## config.mk

```make
export PLATFORM = ihp-sg13g2
export DESIGN_NAME = acq_sequencer
export DESIGN_NICKNAME = d
export VERILOG_FILES = /design/src/rtl/acq_sequencer.sv
export SDC_FILE = /design/constraint.sdc
export NUM_CORES = 1
export LEC_CHECK = 0
export BUFFER_PORTS_ARGS = -buffer_cell sg13g2_buf_2
export CAP_MARGIN = 20
export CELL_PAD_IN_SITES_DETAIL_PLACEMENT = 2
export CELL_PAD_IN_SITES_GLOBAL_PLACEMENT = 2
export CORE_ASPECT_RATIO = 0.7
export CORE_MARGIN = 22
export CORE_UTILIZATION = 39
export DETAILED_ROUTE_END_ITERATION = 8
export PLACE_DENSITY_LB_ADDON = 0.1
export SYNTH_ARGS = -nofsm -noshare
export SYNTH_HDL_FRONTEND = slang
export SYNTH_SLANG_ARGS = --single-unit
```

## constraint.sdc

```tcl
create_clock -name clk_80mhz -period 1.7 [get_ports clk_80mhz]
set_input_delay 0.34 -clock clk_80mhz [delete_from_list [all_inputs] [get_ports clk_80mhz]]
set_output_delay 0.34 -clock clk_80mhz [all_outputs]
set_load 0.01 [all_outputs]
```

## src/rtl/acq_sequencer.sv

```systemverilog
// acq_sequencer: sequences one acquisition shot in the 80 MHz domain.
// Fires the EMA pulse, blanks the receiver, captures N_SAMPLES ADC samples into the
// sample buffer and then holds data_ready until the FSMC side acknowledges the frame.
// Also owns the periodic auto-trigger and the sticky overrun / timeout status flags.
//
// Ports:
//   clk_80mhz    system clock from the PLL
//   rst_n        asynchronous active-low reset (from pll_locked)
//   trig_en      enable periodic auto-trigger
//   sw_trig      single-cycle software trigger
//   adc_data     ADC sample
//   adc_valid    sample strobe, one cycle per sample
//   host_ack     single-cycle pulse: FSMC side finished reading the frame
//   overrun_clr  clears overrun and timeout_err
//   pulse_p/n    EMA pulse legs (idle: p=0, n=1)
//   ctrl_sw      receiver protection switch, 1 = blanked
//   buf_we/waddr/wdata  registered sample-buffer write port
//   data_ready   frame complete and valid in buffer
//   busy         shot in progress (PULSE, BLANK or CAPTURE)
//   frame_cnt    completed frames, wraps
//   overrun      sticky: trigger dropped
//   timeout_err  sticky: capture aborted on an adc_valid gap
module acq_sequencer #(
  parameter int unsigned N_SAMPLES      = 10,
  parameter int unsigned ADDR_W         = 4,
  parameter int unsigned PULSE_CYCLES   = 8,
  parameter int unsigned BLANK_CYCLES   = 16,
  parameter int unsigned PERIOD_CYCLES  = 240000000,
  parameter int unsigned TIMEOUT_CYCLES = 4096
) (
  input  logic              clk_80mhz,
  input  logic              rst_n,
  input  logic              trig_en,
  input  logic              sw_trig,
  input  logic [11:0]       adc_data,
  input  logic              adc_valid,
  input  logic              host_ack,
  input  logic              overrun_clr,
  output logic              pulse_p,
  output logic              pulse_n,
  output logic              ctrl_sw,
  output logic              buf_we,
  output logic [ADDR_W-1:0] buf_waddr,
  output logic [11:0]       buf_wdata,
  output logic              data_ready,
  output logic              busy,
  output logic [15:0]       frame_cnt,
  output logic              overrun,
  output logic              timeout_err
);

  localparam int unsigned PhaseMax = (PULSE_CYCLES > BLANK_CYCLES) ? PULSE_CYCLES : BLANK_CYCLES;
  localparam int unsigned PhaseW   = $clog2(PhaseMax + 1);
  localparam int unsigned TmrW     = (PERIOD_CYCLES > 1) ? $clog2(PERIOD_CYCLES) : 1;
  localparam int unsigned GapW     = $clog2(TIMEOUT_CYCLES + 1);

  localparam logic [PhaseW-1:0] PulseLast = PhaseW'(PULSE_CYCLES - 1);
  localparam logic [PhaseW-1:0] BlankLast = PhaseW'(BLANK_CYCLES - 1);
  localparam logic [TmrW-1:0]   TmrLast   = TmrW'(PERIOD_CYCLES - 1);
  localparam logic [GapW-1:0]   GapLast   = GapW'(TIMEOUT_CYCLES - 1);
  localparam logic [ADDR_W-1:0] IdxLast   = ADDR_W'(N_SAMPLES - 1);

  typedef enum logic [2:0] {StIdle, StPulse, StBlank, StCapture, StReady} state_e;

  state_e              state_q, state_d;
  logic [PhaseW-1:0]   phase_q, phase_d;
  logic [TmrW-1:0]     tmr_q, tmr_d;
  logic [GapW-1:0]     gap_q, gap_d;
  logic [ADDR_W-1:0]   idx_q, idx_d;
  logic                we_q, we_d;
  logic [ADDR_W-1:0]   waddr_q, waddr_d;
  logic [11:0]         wdata_q, wdata_d;
  logic [15:0]         frame_cnt_q, frame_cnt_d;
  logic                overrun_q, overrun_d;
  logic                timeout_q, timeout_d;
  logic                tick;
  logic                trigger;

  always_ff @(posedge clk_80mhz or negedge rst_n) begin
    if (!rst_n) begin
      state_q     <= StIdle;
      phase_q     <= '0;
      tmr_q       <= '0;
      gap_q       <= '0;
      idx_q       <= '0;
      we_q        <= 1'b0;
      waddr_q     <= '0;
      wdata_q     <= '0;
      frame_cnt_q <= '0;
      overrun_q   <= 1'b0;
      timeout_q   <= 1'b0;
    end else begin
      state_q     <= state_d;
      phase_q     <= phase_d;
      tmr_q       <= tmr_d;
      gap_q       <= gap_d;
      idx_q       <= idx_d;
      we_q        <= we_d;
      waddr_q     <= waddr_d;
      wdata_q     <= wdata_d;
      frame_cnt_q <= frame_cnt_d;
      overrun_q   <= overrun_d;
      timeout_q   <= timeout_d;
    end
  end

  always_comb begin
    state_d     = state_q;
    phase_d     = phase_q;
    tmr_d       = tmr_q;
    gap_d       = gap_q;
    idx_d       = idx_q;
    we_d        = 1'b0;
    waddr_d     = waddr_q;
    wdata_d     = wdata_q;
    frame_cnt_d = frame_cnt_q;
    overrun_d   = overrun_q;
    timeout_d   = timeout_q;
    tick        = 1'b0;

    // Clear first so that a coincident set event below takes priority.
    if (overrun_clr) begin
      overrun_d = 1'b0;
      timeout_d = 1'b0;
    end

    // Period timer runs in every state; only acceptance of its tick is state dependent.
    if (!trig_en) begin
      tmr_d = '0;
    end else if (tmr_q == TmrLast) begin
      tmr_d = '0;
      tick  = 1'b1;
    end else begin
      tmr_d = tmr_q + TmrW'(1);
    end

    trigger = tick | sw_trig;

    // Any trigger outside IDLE is dropped, including READY with a coincident host_ack.
    if (trigger && (state_q != StIdle)) begin
      overrun_d = 1'b1;
    end

    case (state_q)
      StIdle: begin
        idx_d   = '0;
        phase_d = '0;
        gap_d   = '0;
        if (trigger) begin
          state_d = StPulse;
        end
      end
      StPulse: begin
        if (phase_q == PulseLast) begin
          phase_d = '0;
          state_d = StBlank;
        end else begin
          phase_d = phase_q + PhaseW'(1);
        end
      end
      StBlank: begin
        if (phase_q == BlankLast) begin
          phase_d = '0;
          gap_d   = '0;
          state_d = StCapture;
        end else begin
          phase_d = phase_q + PhaseW'(1);
        end
      end
      StCapture: begin
        if (adc_valid) begin
          we_d    = 1'b1;
          waddr_d = idx_q;
          wdata_d = adc_data;
          idx_d   = idx_q + ADDR_W'(1);
          gap_d   = '0;
          // Registered write and READY land on the same edge, so data_ready
          // rises in the same cycle as the final buffer write.
          if (idx_q == IdxLast) begin
            state_d     = StReady;
            frame_cnt_d = frame_cnt_q + 16'd1;
          end
        end else if (gap_q == GapLast) begin
          state_d   = StIdle;
          timeout_d = 1'b1;
        end else begin
          gap_d = gap_q + GapW'(1);
        end
      end
      StReady: begin
        if (host_ack) begin
          state_d = StIdle;
        end
      end
      default: begin
        state_d = StIdle;
      end
    endcase
  end

  always_comb begin
    pulse_p     = (state_q == StPulse);
    pulse_n     = ~pulse_p;
    ctrl_sw     = (state_q == StPulse) || (state_q == StBlank);
    data_ready  = (state_q == StReady);
    busy        = (state_q == StPulse) || (state_q == StBlank) || (state_q == StCapture);
    buf_we      = we_q;
    buf_waddr   = waddr_q;
    buf_wdata   = wdata_q;
    frame_cnt   = frame_cnt_q;
    overrun     = overrun_q;
    timeout_err = timeout_q;
  end

endmodule

```

-- Yosys cells after proc, flatten, opt, wreduce, memory -nomap -nowiden
Index checks and enable logic that the tools add are counted.
- logic and storage cells: 78
- input bits: 19
- flip-flop bits (word level): 88
- add/sub/neg operators: 5
- mux-type cells: 29
- equality and inequality tests: 17
- reductions and logical operators: 14
- bitwise gates (word level): 2
- operator list (operator ; count):
    $mux W28 ; 2
    $mux W13 ; 3
    $pmux W13 S3 ; 1
    $add A28 B1 Y28 const B ; 1
    $eq A28 B28 Y1 const B ; 1
    $mux W3 ; 7
    $add A16 B1 Y16 const B ; 1
    $pmux W3 S5 ; 1
    $pmux W5 S3 ; 1
    $add A13 B1 Y13 const B ; 1
    $eq A13 B12 Y1 const B ; 1
    $mux W1 ; 10
    $mux W5 ; 2
    $ne A3 B3 Y1 const B ; 3
    $reduce_bool A3 Y1 ; 3
    $ne A2 B2 Y1 const B ; 4
    $pmux W4 S2 ; 1
    $eq A3 B2 Y1 const B ; 2
    $reduce_and A3 Y1 ; 2
    $reduce_and A6 Y1 ; 1
    $add A5 B1 Y5 const B ; 1
    $eq A5 B3 Y1 const B ; 1
    $eq A5 B4 Y1 const B ; 1
    $add A4 B1 Y4 const B ; 1
    12 further kinds ; 15

-- Longest topological paths before layout
Gate-level depths: netlist of run 1.
- depth in word-level cells: 6
- gate-level depth with buffers: 8

-- Worst setup path after synthesis of run 1
OpenSTA, ideal clock, no wires.
- kind: register to register
- start: reg frame_cnt_q[0], in the netlist frame_cnt[0]
- end: reg frame_cnt_q[15], in the netlist frame_cnt[15]
- arrival: 1193 ps
- library setup time: 123 ps
- period minus slack after synthesis: 1316 ps
- stages on the path, launching flop included: 7
- slack: 384 ps
- cell sequence: dfrbpq_1 -> and4_1 -> and3_1 -> and4_1 -> and4_1 -> nand3_1 -> xnor2_1
- cells in the longest elaborated chain, start to end: 1
- RTL lines (item ; RTL line ; RTL):
    start: declaration ; 73 ; logic [15:0] frame_cnt_q, frame_cnt_d;
    start signal: assignment ; 101 ; frame_cnt_q <= frame_cnt_d;
    $add A16 B1 Y16 ; 181 ; frame_cnt_d = frame_cnt_q + 16'd1;
No other way between the ends.
A chain may end at the register's enable or synchronous reset.

-- Worst setup path in the final report of run 1
- start: reg state_q[1]
- end: out ctrl_sw
- cells in the longest elaborated chain, start to end: 2
- elaborated cells on any way between the ends: 3
- those cells by class: eq/ne (2); reduce/logical (1)
- RTL lines (item ; RTL line ; RTL):
    start: declaration ; 65 ; state_e state_q, state_d;
    start signal: assignment ; 81 ; state_q <= StIdle;
    start signal: assignment ; 93 ; state_q <= state_d;
    $eq A3 B1 Y1 / $eq A3 B2 Y1 (equally long branches) ; 204 ; ctrl_sw = (state_q == StPulse) || (state_q == StBlank);
    $logic_or A1 B1 Y1 * ; 204 ;
    end: declaration ; 41 ; output logic ctrl_sw,
Every way passes the cells marked *; elsewhere a longest branch is shown, timed or not.

==> results.toml, run 1 <==
[outcome]
outcome = "finished, violations left"
failed_checks = "fanout limit"

[cts]
tritoncts = "done"
tritoncts.num_buffers = 17
htree_levels = 4
clock_sink_count = 88
max_buffers_root_to_sink = 2
clk_pin_slew_ns = 0.03
worstSkewPairLatency_ns = 0.30
hold_buffers = 0
cts-root-buf = "sg13g2_buf_8"

[floorplan]
rows = 30
number_of_primary_i_o_pins = 59
tap-cell-count = 0
initial_utilization = 0.4021
design.core.area_sq_mm = 0.01883
dieWidth_um = 210.6
die-area_sq_mm = 0.03381
die_height_um = 160.6

[worst_hold_path]
hp-class = "in2reg"
worstHoldEndpoint = "tmr_q[23]$_DFF_PN0_"
hp_start = "trig_en"
min_path_cells = 2

[setup_path]
worst-endpoint-required_ns = 1.36
worst_setup_path_end_kind = "output port"
crit_path_top_delay_cell = "sg13g2_dfrbpq_1"
critPathKind = "reg2out"
reg2regPathDepth = 8
crit_path_max_fanout = 8
cp_cell_sequence = "buf_1 -> nand2b_1 -> a21oi_1 -> buf_2"
regToRegSetupSlack_ns = 0.20
arrival_ns = 1.18
r2r-start = "gap_q[1]$_DFFE_PN0P_"
startpoint_of_the_worst_setup_timing_path = "state_q[1]$_DFFE_PN0P_"
startpoint_type = "register"
critPathMaxStageDelay_ns = 0.24
worstReg2RegEnd = "gap_q[1]$_DFFE_PN0P_"

[detailed_routing]
viasPerCell = 6.198
via_count = 3229
maxUsedRoutingLayer = "Metal5"
drc = 0
ant_nets = 0
metal2_length_um = 7665
metal4RoutedLength_um = 100
dr.first_iter.drc_count = 109
detail_route.first_pass.iterations = 4
metal3_wirelength_um = 8249
total_wire_length_um = 16020
wire_per_inst_um = 30.75

[finish]
area_growth_from_synthesis_to_layout_pct = 20.53
final_layout_size_suffix_gt1_frac = 0.1536
fillerInstances = 1167
final_nets = 534
antennaDiodeCount = 0
instances_no_fill = 521
layout.cell_area.non_filler_sq_mm = 0.009128
layout_utilization = 0.4847

[placed_design]
dpl_cell_area_sq_mm = 0.008312
post-dp-hpwl_um = 12310
port_buffers = 58
place_ws_ns = 0.1755
numPlacedInstances = 493
place_congestion = 0.5552

[logic_synthesis]
synthMuxAreaShare = 0.04073
synthXorXnorAreaFrac = 0.09008
synthesis.instances = 407
synthTopCellsByCount = "sg13g2_dfrbpq_1, sg13g2_nor2_1, sg13g2_nand2_1, sg13g2_o21ai_1, sg13g2_xnor2_1"
synthFlopType = "sg13g2_dfrbpq_1"
ys_types = 26
synth.area.top_cells = "sg13g2_dfrbpq_1, sg13g2_xnor2_1, sg13g2_mux2_1, sg13g2_xor2_1, sg13g2_o21ai_1"
seq_area_frac_synth = 0.5693
synth_fp_nets = 426
syn_avg_cell_area_sq_um = 18.61
yosys.area.top_type_share = 0.5693
synth_most_common_cell = "sg13g2_dfrbpq_1"
synth_simple_gate_area_frac = 0.2020
ys_seq_elements = 88
largest_family_of_logic_cells_by_synthesized_area = "simple AND/OR/NAND/NOR gates"
yosysTopAreaCell = "sg13g2_dfrbpq_1"
ys_warn_count = 1
syn_std_cell_area_sq_mm = 0.007573
synth_compound_area_frac = 0.07568

[sta]
clock.fmax_mhz = 658.5
setup_total_negative_slack_ns = 0
period_needed_ns = 1.519
final.period_utilization = 0.8934
fin_ws_ns = 0.1813
tightestPinTransition_ns = 0.3036
fin_worst_hold_slack_ns = 0.2310
drv_fanout = 1
slew-limit-headroom = 0.8789
setup_viol = 0
timing.final.max_slew_violations = 0
fin_worst_skew_ns = 0.009995
grt_setup_unrepaired = "no"
final-hold-violation-count = 0

[pwr]
sum_of_internal_switching_and_leakage_power_mw = 6.415
power_per_cell_area_mw_per_mm2 = 702.7
ir_drop_uv = 8312
power.leakage_nw = 648.4

[grt]
pin_count_of_the_biggest_net_entering_global_routing = 17
global_route.usage.total = 0.06513
grt_remaining_overflow = 0
grt_pass1_wl_um = 25110
grt_pass1_vias = 3717
antenna_violations_before_repair = 0

[run]
max-cap-violations = 0
==> worst max-delay path by stage <==
stage,cells past startpoint,slack [ns],to
5_1_grt,4,0.05,ctrl_sw
6_report,4,0.18,ctrl_sw
2_1_floorplan,6,0.38,frame_cnt[15]$_DFFE_PN0P_
4_1_cts,7,0.14,gap_q[1]$_DFFE_PN0P_
3_3_place_gp,7,0.22,frame_cnt[15]$_DFFE_PN0P_
3_5_place_dp,7,0.18,gap_q[1]$_DFFE_PN0P_
==> flip-flops by register name, indices dropped and copies added, names as in the netlist <==
register     cells
buf_waddr        4
buf_wdata       12
buf_we           1
frame_cnt       16
gap_q           13
idx_q            4
overrun          1
phase_q          5
state_q          3
timeout_err      1
tmr_q           28
==> final cells by class <==
| type | instances | area [sq um] | area share |
|---|---|---|---|
| inverters | 12 | 65.32 | 0.007156 |
| clock inverters | 8 | 43.55 | 0.004770 |
| flip-flops and latches | 88 | 4311 | 0.4723 |
| repair buffers | 103 | 865.5 | 0.09481 |
| clock buffers | 17 | 749.3 | 0.08209 |
| multi-input cells | 293 | 3094 | 0.3389 |
==> logic make-up (layout without fill, tap and decap cells) <==
| family | count (synthesis) | in the layout |
|---|---|---|
| flip-flops | 88 | 88 |
| AO/OA/AOI/OAI | 58 | 58 |
| XOR/XNOR | 47 | 47 |
| AND/OR/NAND/NOR | 171 | 171 |
| buffers and inverters | 26 | 140 |
| multiplexers | 17 | 17 |
==> worst max-delay path: cells and delay by family, from the launching register on <==
family | cells | cell delay, ns
AO/OA/AOI/OAI | 1 | 0.19
flip-flops | 1 | 0.24
buffers and inverters | 2 | 0.34
AND/OR/NAND/NOR | 1 | 0.13
==> power by group <==
group	internal, mW	switching, mW
sequential	3.18	0.131
clock	1.42	0.656
combinational	0.458	0.570
total	5.06	1.36
==> timing repair <==
action,4_1_cts,5_1_grt
setup buffers,0,3
setup endpoints to repair,0,5
resized for setup,0,0
==> cell usage in the layout (no fill, tap or decap), drive strengths merged, types with 16 or more instances in the layout <==
cell type / n
buf: 120
nor2: 34
dfrbpq: 88
nand3: 16
nand2: 33
and2: 25
xor2: 21
o21ai: 28
mux2: 17
inv: 20
xnor2: 26
==> metal layers <==
| layer | GRT usage | vias up |
|---|---|---|
| Metal3 | 0.1199 | 23 |
| Metal1 | - | 1693 |
| Metal2 | 0.1426 | 1511 |
| Metal5 | 0 | - |
| Metal4 | 0 | 2 |
No activity file was read; power rests on OpenSTA's default activity.
==> run 2: changes to the inputs <==
Settings changed: CORE_UTILIZATION 39 to 40, CTS_BUF_LIST from default to sg13g2_buf_8.
==> results.toml, run 2 (synthesized netlist as in run 1, its figures left out) <==
[outcome]
outcome = "finished, violations left"
failed_checks = "fanout limit"

[grt]
pin_count_of_the_biggest_net_entering_global_routing = 17
grt_pass1_wl_um = 24200
global_route.usage.total = 0.06252
grt_remaining_overflow = 0
grt_pass1_vias = 3683
antenna_violations_before_repair = 0

[finish]
final_nets = 525
area_occupied_by_multi_input_gates_sq_mm = 0.003094
largest_register = "tmr_q"
largest_register_ffs = 28
layout.cell_area.non_filler_sq_mm = 0.008709
final_layout_size_suffix_gt1_frac = 0.1563
area_growth_from_synthesis_to_layout_pct = 15.00
fillerInstances = 1160
regArea_sq_mm = 0.004311
final_common_cell = "sg13g2_dfrbpq_1"
antennaDiodeCount = 0
layout_common_cells = "sg13g2_dfrbpq_1, sg13g2_buf_2, sg13g2_nor2_1, sg13g2_nand2_1, sg13g2_buf_1"
layout_utilization = 0.4678

[sta]
fin_worst_skew_ns = 0.004303
fin_ws_ns = 0.1889
fin_worst_hold_slack_ns = 0.2798
slew-limit-headroom = 0.8683
final-hold-violation-count = 0
drv_fanout = 1
timing.final.max_slew_violations = 0
setup_total_negative_slack_ns = 0
grt_setup_unrepaired = "no"
period_needed_ns = 1.511
setup_viol = 0
final.period_utilization = 0.8889
tightestPinTransition_ns = 0.3302
clock.fmax_mhz = 661.8

[setup_path]
reg2regPathDepth = 6
startpoint_of_the_worst_setup_timing_path = "state_q[1]$_DFFE_PN0P_"
worst-endpoint-required_ns = 1.81
r2r-start = "state_q[1]$_DFFE_PN0P_"
worstReg2RegEnd = "frame_cnt[15]$_DFFE_PN0P_"
startpoint_type = "register"
critPathKind = "reg2reg"
arrival_ns = 1.62
regToRegSetupSlack_ns = 0.19
crit_path_max_fanout = 8
worstSetupEndpoint = "frame_cnt[15]$_DFFE_PN0P_"
worst_setup_path_end_kind = "register"

[detailed_routing]
total_wire_length_um = 14960
dr.first_iter.drc_count = 100
viasPerCell = 6.105
via_count = 3126
wire_per_inst_um = 29.22
drc = 0
ant_nets = 0
detail_route.first_pass.iterations = 4

[floorplan]
design.core.area_sq_mm = 0.01862
number_of_primary_i_o_pins = 59
dieWidth_um = 208.5
tap-cell-count = 0
die_height_um = 159.1
rows = 30
die-area_sq_mm = 0.03317
initial_utilization = 0.4068

[cts]
clock_sink_count = 88
htree_levels = 4
clk_pin_slew_ns = 0.03
worstSkewPairLatency_ns = 0.23
max_buffers_root_to_sink = 2
tritoncts = "done"
cts-root-buf = "sg13g2_buf_8"
tritoncts.num_buffers = 17
postCtsResizedCells = 0
cts_setup_buffers = 0
hold_buffers = 0

[placed_design]
port_buffers = 58
post-dp-hpwl_um = 11690
dpl_cell_area_sq_mm = 0.008265
place_congestion = 0.4935
place_ws_ns = 0.1952

[pwr]
power.clock.fraction = 0.232
ir_drop_uv = 5680
internal-power_mw = 4.357
comb_power_share = 0.175
power.leakage_nw = 655.6
p_switching_mw = 1.215
p_seq_frac = 0.593
power_per_cell_area_mw_per_mm2 = 639.9
power_switching_share = 0.2180

[worst_hold_path]
hp-class = "reg2reg"

[run]
max-cap-violations = 0
==> run 2: cell types whose count changed in the layout (fill, tap and decap cells not counted), sizes merged <==
cell,previous run,this run
buf,120,111
==> run 2: worst min-delay path by stage <==
| stage | from | to | slack [ns] | cells past startpoint |
|---|---|---|---|---|
| 2_1_floorplan | gap_q[12]$_DFFE_PN0P_ | gap_q[12]$_DFFE_PN0P_ | 0.26 | 1 |
| 3_3_place_gp | frame_cnt[15]$_DFFE_PN0P_ | frame_cnt[15]$_DFFE_PN0P_ | 0.28 | 1 |
| 3_5_place_dp | frame_cnt[15]$_DFFE_PN0P_ | frame_cnt[15]$_DFFE_PN0P_ | 0.28 | 1 |
| 4_1_cts | frame_cnt[15]$_DFFE_PN0P_ | frame_cnt[15]$_DFFE_PN0P_ | 0.28 | 1 |
| 5_1_grt | adc_data[8] | buf_wdata[8]$_DFFE_PN0P_ | 0.28 | 2 |
| 6_report | frame_cnt[15]$_DFFE_PN0P_ | frame_cnt[15]$_DFFE_PN0P_ | 0.28 | 1 |
==> run 2: power groups by stage <==
| stage | combinational (mW) | clock, mW | sequential, mW |
|---|---|---|---|
| floorplan | 0.554 | 0 | 3.33 |
| global placement | 0.967 | 0 | 3.32 |
| detailed placement | 0.990 | 0 | 3.34 |
| CTS | 0.998 | 1.33 | 3.31 |
| global route | 1.09 | 1.41 | 3.33 |
| finish | 0.974 | 1.29 | 3.31 |
==> run 2: per-layer routing <==
layer | up-vias | wire (um) | track usage
Metal1 | 1655 | - | -
Metal5 | - | 0 | 0
Metal4 | 0 | 89 | 0
Metal3 | 16 | 7588 | 0.1160
Metal2 | 1455 | 7282 | 0.1355
==> run 2: critical path, stage by stage, from the launching register on <==
cell,delay (ns)
sg13g2_dfrbpq_1,0.27
sg13g2_nand3b_1,0.20
sg13g2_nor4_2,0.22
sg13g2_and4_1,0.26
sg13g2_and4_1,0.22
sg13g2_nand3_1,0.11
sg13g2_xnor2_1,0.10
==> run 2: per-stage QoR <==
| step | instances | total power, mW |
|---|---|---|
| floorplan | 407 | 3.887 |
| global placement | 487 | 4.289 |
| detailed placement | 487 | 4.326 |
| CTS | 512 | 5.638 |
| global route | 512 | 5.825 |
| finish | 512 | 5.573 |
==> run 2: area by class of cell <==
cell class | count | share of cell area
multi-input cells | 293 | 0.3552
clock buffers | 17 | 0.04604
flip-flops and latches | 88 | 0.4950
inverters | 12 | 0.007500
repair buffers | 94 | 0.09125
clock inverters | 8 | 0.005000
==> run 3: changes to the inputs <==
Settings changed: CORE_MARGIN 22 to default, SLEW_MARGIN from default to 20.
==> results.toml, run 3 (synthesized netlist as in run 1, its figures left out) <==
[floorplan]
tap-cell-count = 0
initial_utilization = 0.4068
number_of_primary_i_o_pins = 59
rows = 30
die-area_sq_mm = 0.02994
dieWidth_um = 199.5
die_height_um = 150.1
design.core.area_sq_mm = 0.01862

[setup_path]
timing.critical_path.max_delay_family = "simple AND/OR/NAND/NOR gates"
crit_top_cell = "sg13g2_and4_1"
cp_cell_sequence = "nand3b_1 -> nor4_2 -> and4_1 -> and4_1 -> nand3_1 -> xnor2_1"
crit_path_top_delay_cell = "sg13g2_dfrbpq_1"
critPathMaxStageDelay_ns = 0.27
arrival_ns = 1.61
crit_path_max_fanout = 8
worst_setup_path_end_kind = "register"
startpoint_type = "register"
worst-endpoint-required_ns = 1.81
regToRegSetupSlack_ns = 0.20
critPathBufInv = 0
critPathKind = "reg2reg"

[cts]
hold_buffers = 0
cts-root-buf = "sg13g2_buf_8"
worstSkewPairLatency_ns = 0.23
tritoncts = "done"
postCtsResizedCells = 0
tritoncts.num_buffers = 17
clock_sink_count = 88
cts_setup_buffers = 0
clk_pin_slew_ns = 0.03
htree_levels = 4
max_buffers_root_to_sink = 2

[worst_hold_path]
hp-class = "reg2reg"

[placed_design]
port_buffers = 58
post-dp-hpwl_um = 11680
place_congestion = 0.4712

[sta]
final-hold-violation-count = 0
period_needed_ns = 1.500
drv_fanout = 1
tightestPinTransition_ns = 0.2756
setup_viol = 0
timing.final.max_slew_violations = 0
grt_setup_unrepaired = "no"
clock.fmax_mhz = 666.6
slew-limit-headroom = 0.8901
final.period_utilization = 0.8824
setup_total_negative_slack_ns = 0
fin_worst_skew_ns = 0.002460

[detailed_routing]
detail_route.first_pass.iterations = 4
drc = 0
wire_per_inst_um = 29.13
ant_nets = 0
via_count = 3177
total_wire_length_um = 14940
viasPerCell = 6.193
dr.first_iter.drc_count = 56

[finish]
final_nets = 526
layout_utilization = 0.4682
antennaDiodeCount = 0
area_growth_from_synthesis_to_layout_pct = 15.09
largest_register_ffs = 28
layout_common_cells = "sg13g2_dfrbpq_1, sg13g2_buf_2, sg13g2_nor2_1, sg13g2_nand2_1, sg13g2_buf_1"
largest_register = "tmr_q"
final_layout_size_suffix_gt1_frac = 0.1559
final_common_cell = "sg13g2_dfrbpq_1"

[grt]
antenna_violations_before_repair = 0
grt_pass1_wl_um = 24080
grt_remaining_overflow = 0
global_route.usage.total = 0.07058
grt_pass1_vias = 3613
pin_count_of_the_biggest_net_entering_global_routing = 17

[pwr]
power.leakage_nw = 652.9
ir_drop_uv = 4714
power_per_cell_area_mw_per_mm2 = 638.2

[outcome]
failed_checks = "fanout limit"
outcome = "finished, violations left"

[run]
max-cap-violations = 0
==> run 3: cell count changes in the layout (fill, tap and decap cells not counted) <==
cell          before  now
sg13g2_buf_1      32   33
==> run 3: final timing paths <==
path                                                start                        end  cells past startpoint
worst max-delay path               state_q[0]$_DFFE_PN0P_  frame_cnt[15]$_DFFE_PN0P_                      6
worst min-delay path            frame_cnt[15]$_DFFE_PN0P_  frame_cnt[15]$_DFFE_PN0P_                      1
worst max register to register     state_q[0]$_DFFE_PN0P_  frame_cnt[15]$_DFFE_PN0P_                      6
worst min register to register  frame_cnt[15]$_DFFE_PN0P_  frame_cnt[15]$_DFFE_PN0P_                      1
max in group asynchronous                           rst_n        tmr_q[23]$_DFF_PN0_                      3
min in group asynchronous                           rst_n      timeout_err$_DFF_PN0_                      2
==> run 3: report_power, final <==
part	switching (mW)	internal, mW	total [mW]
sequential	0.132	3.17	3.31
combinational	0.532	0.440	0.972
clock	0.541	0.742	1.28
==> run 3: stage by stage <==
step / power [mW] / cell area, sq um / setup WS [ns] / instances / hold WS, ns
2_1_floorplan: 3.887 / 7573 / 0.3844 / 407 / 0.2633
3_3_place_gp: 4.279 / 8270 / 0.2414 / 488 / 0.2761
3_5_place_dp: 4.313 / 8270 / 0.1880 / 488 / 0.2778
4_1_cts: 5.612 / 8715 / 0.1734 / 513 / 0.2852
5_1_grt: 5.812 / 8716 / 0.05847 / 513 / 0.2821
6_report: 5.563 / 8716 / 0.1999 / 513 / 0.2809
==> run 3: cell type report <==
cell class                      instances  area (sq um)
Fill cell                            1171          9899
Sequential cell                        88          4311
Multi-Input combinational cell        293          3094
Timing Repair Buffer                   95         802.0
Clock buffer                           17         401.0
Inverter                               12         65.32
Clock inverter                          8         43.55
==> run 3: metal layers <==
metal | routed length [um] | GRT usage
Metal5 | 0 | 0
Metal4 | 59 | 0
Metal2 | 7361 | 0.1602
Metal3 | 7522 | 0.1254
==> run 3: worst reg2reg max path, delay by kind of cell (launching register included) <==
kind             cells  stage delay, ns
XOR/XNOR             1            0.10
flip-flops           1            0.27
AND/OR/NAND/NOR      5            1.01
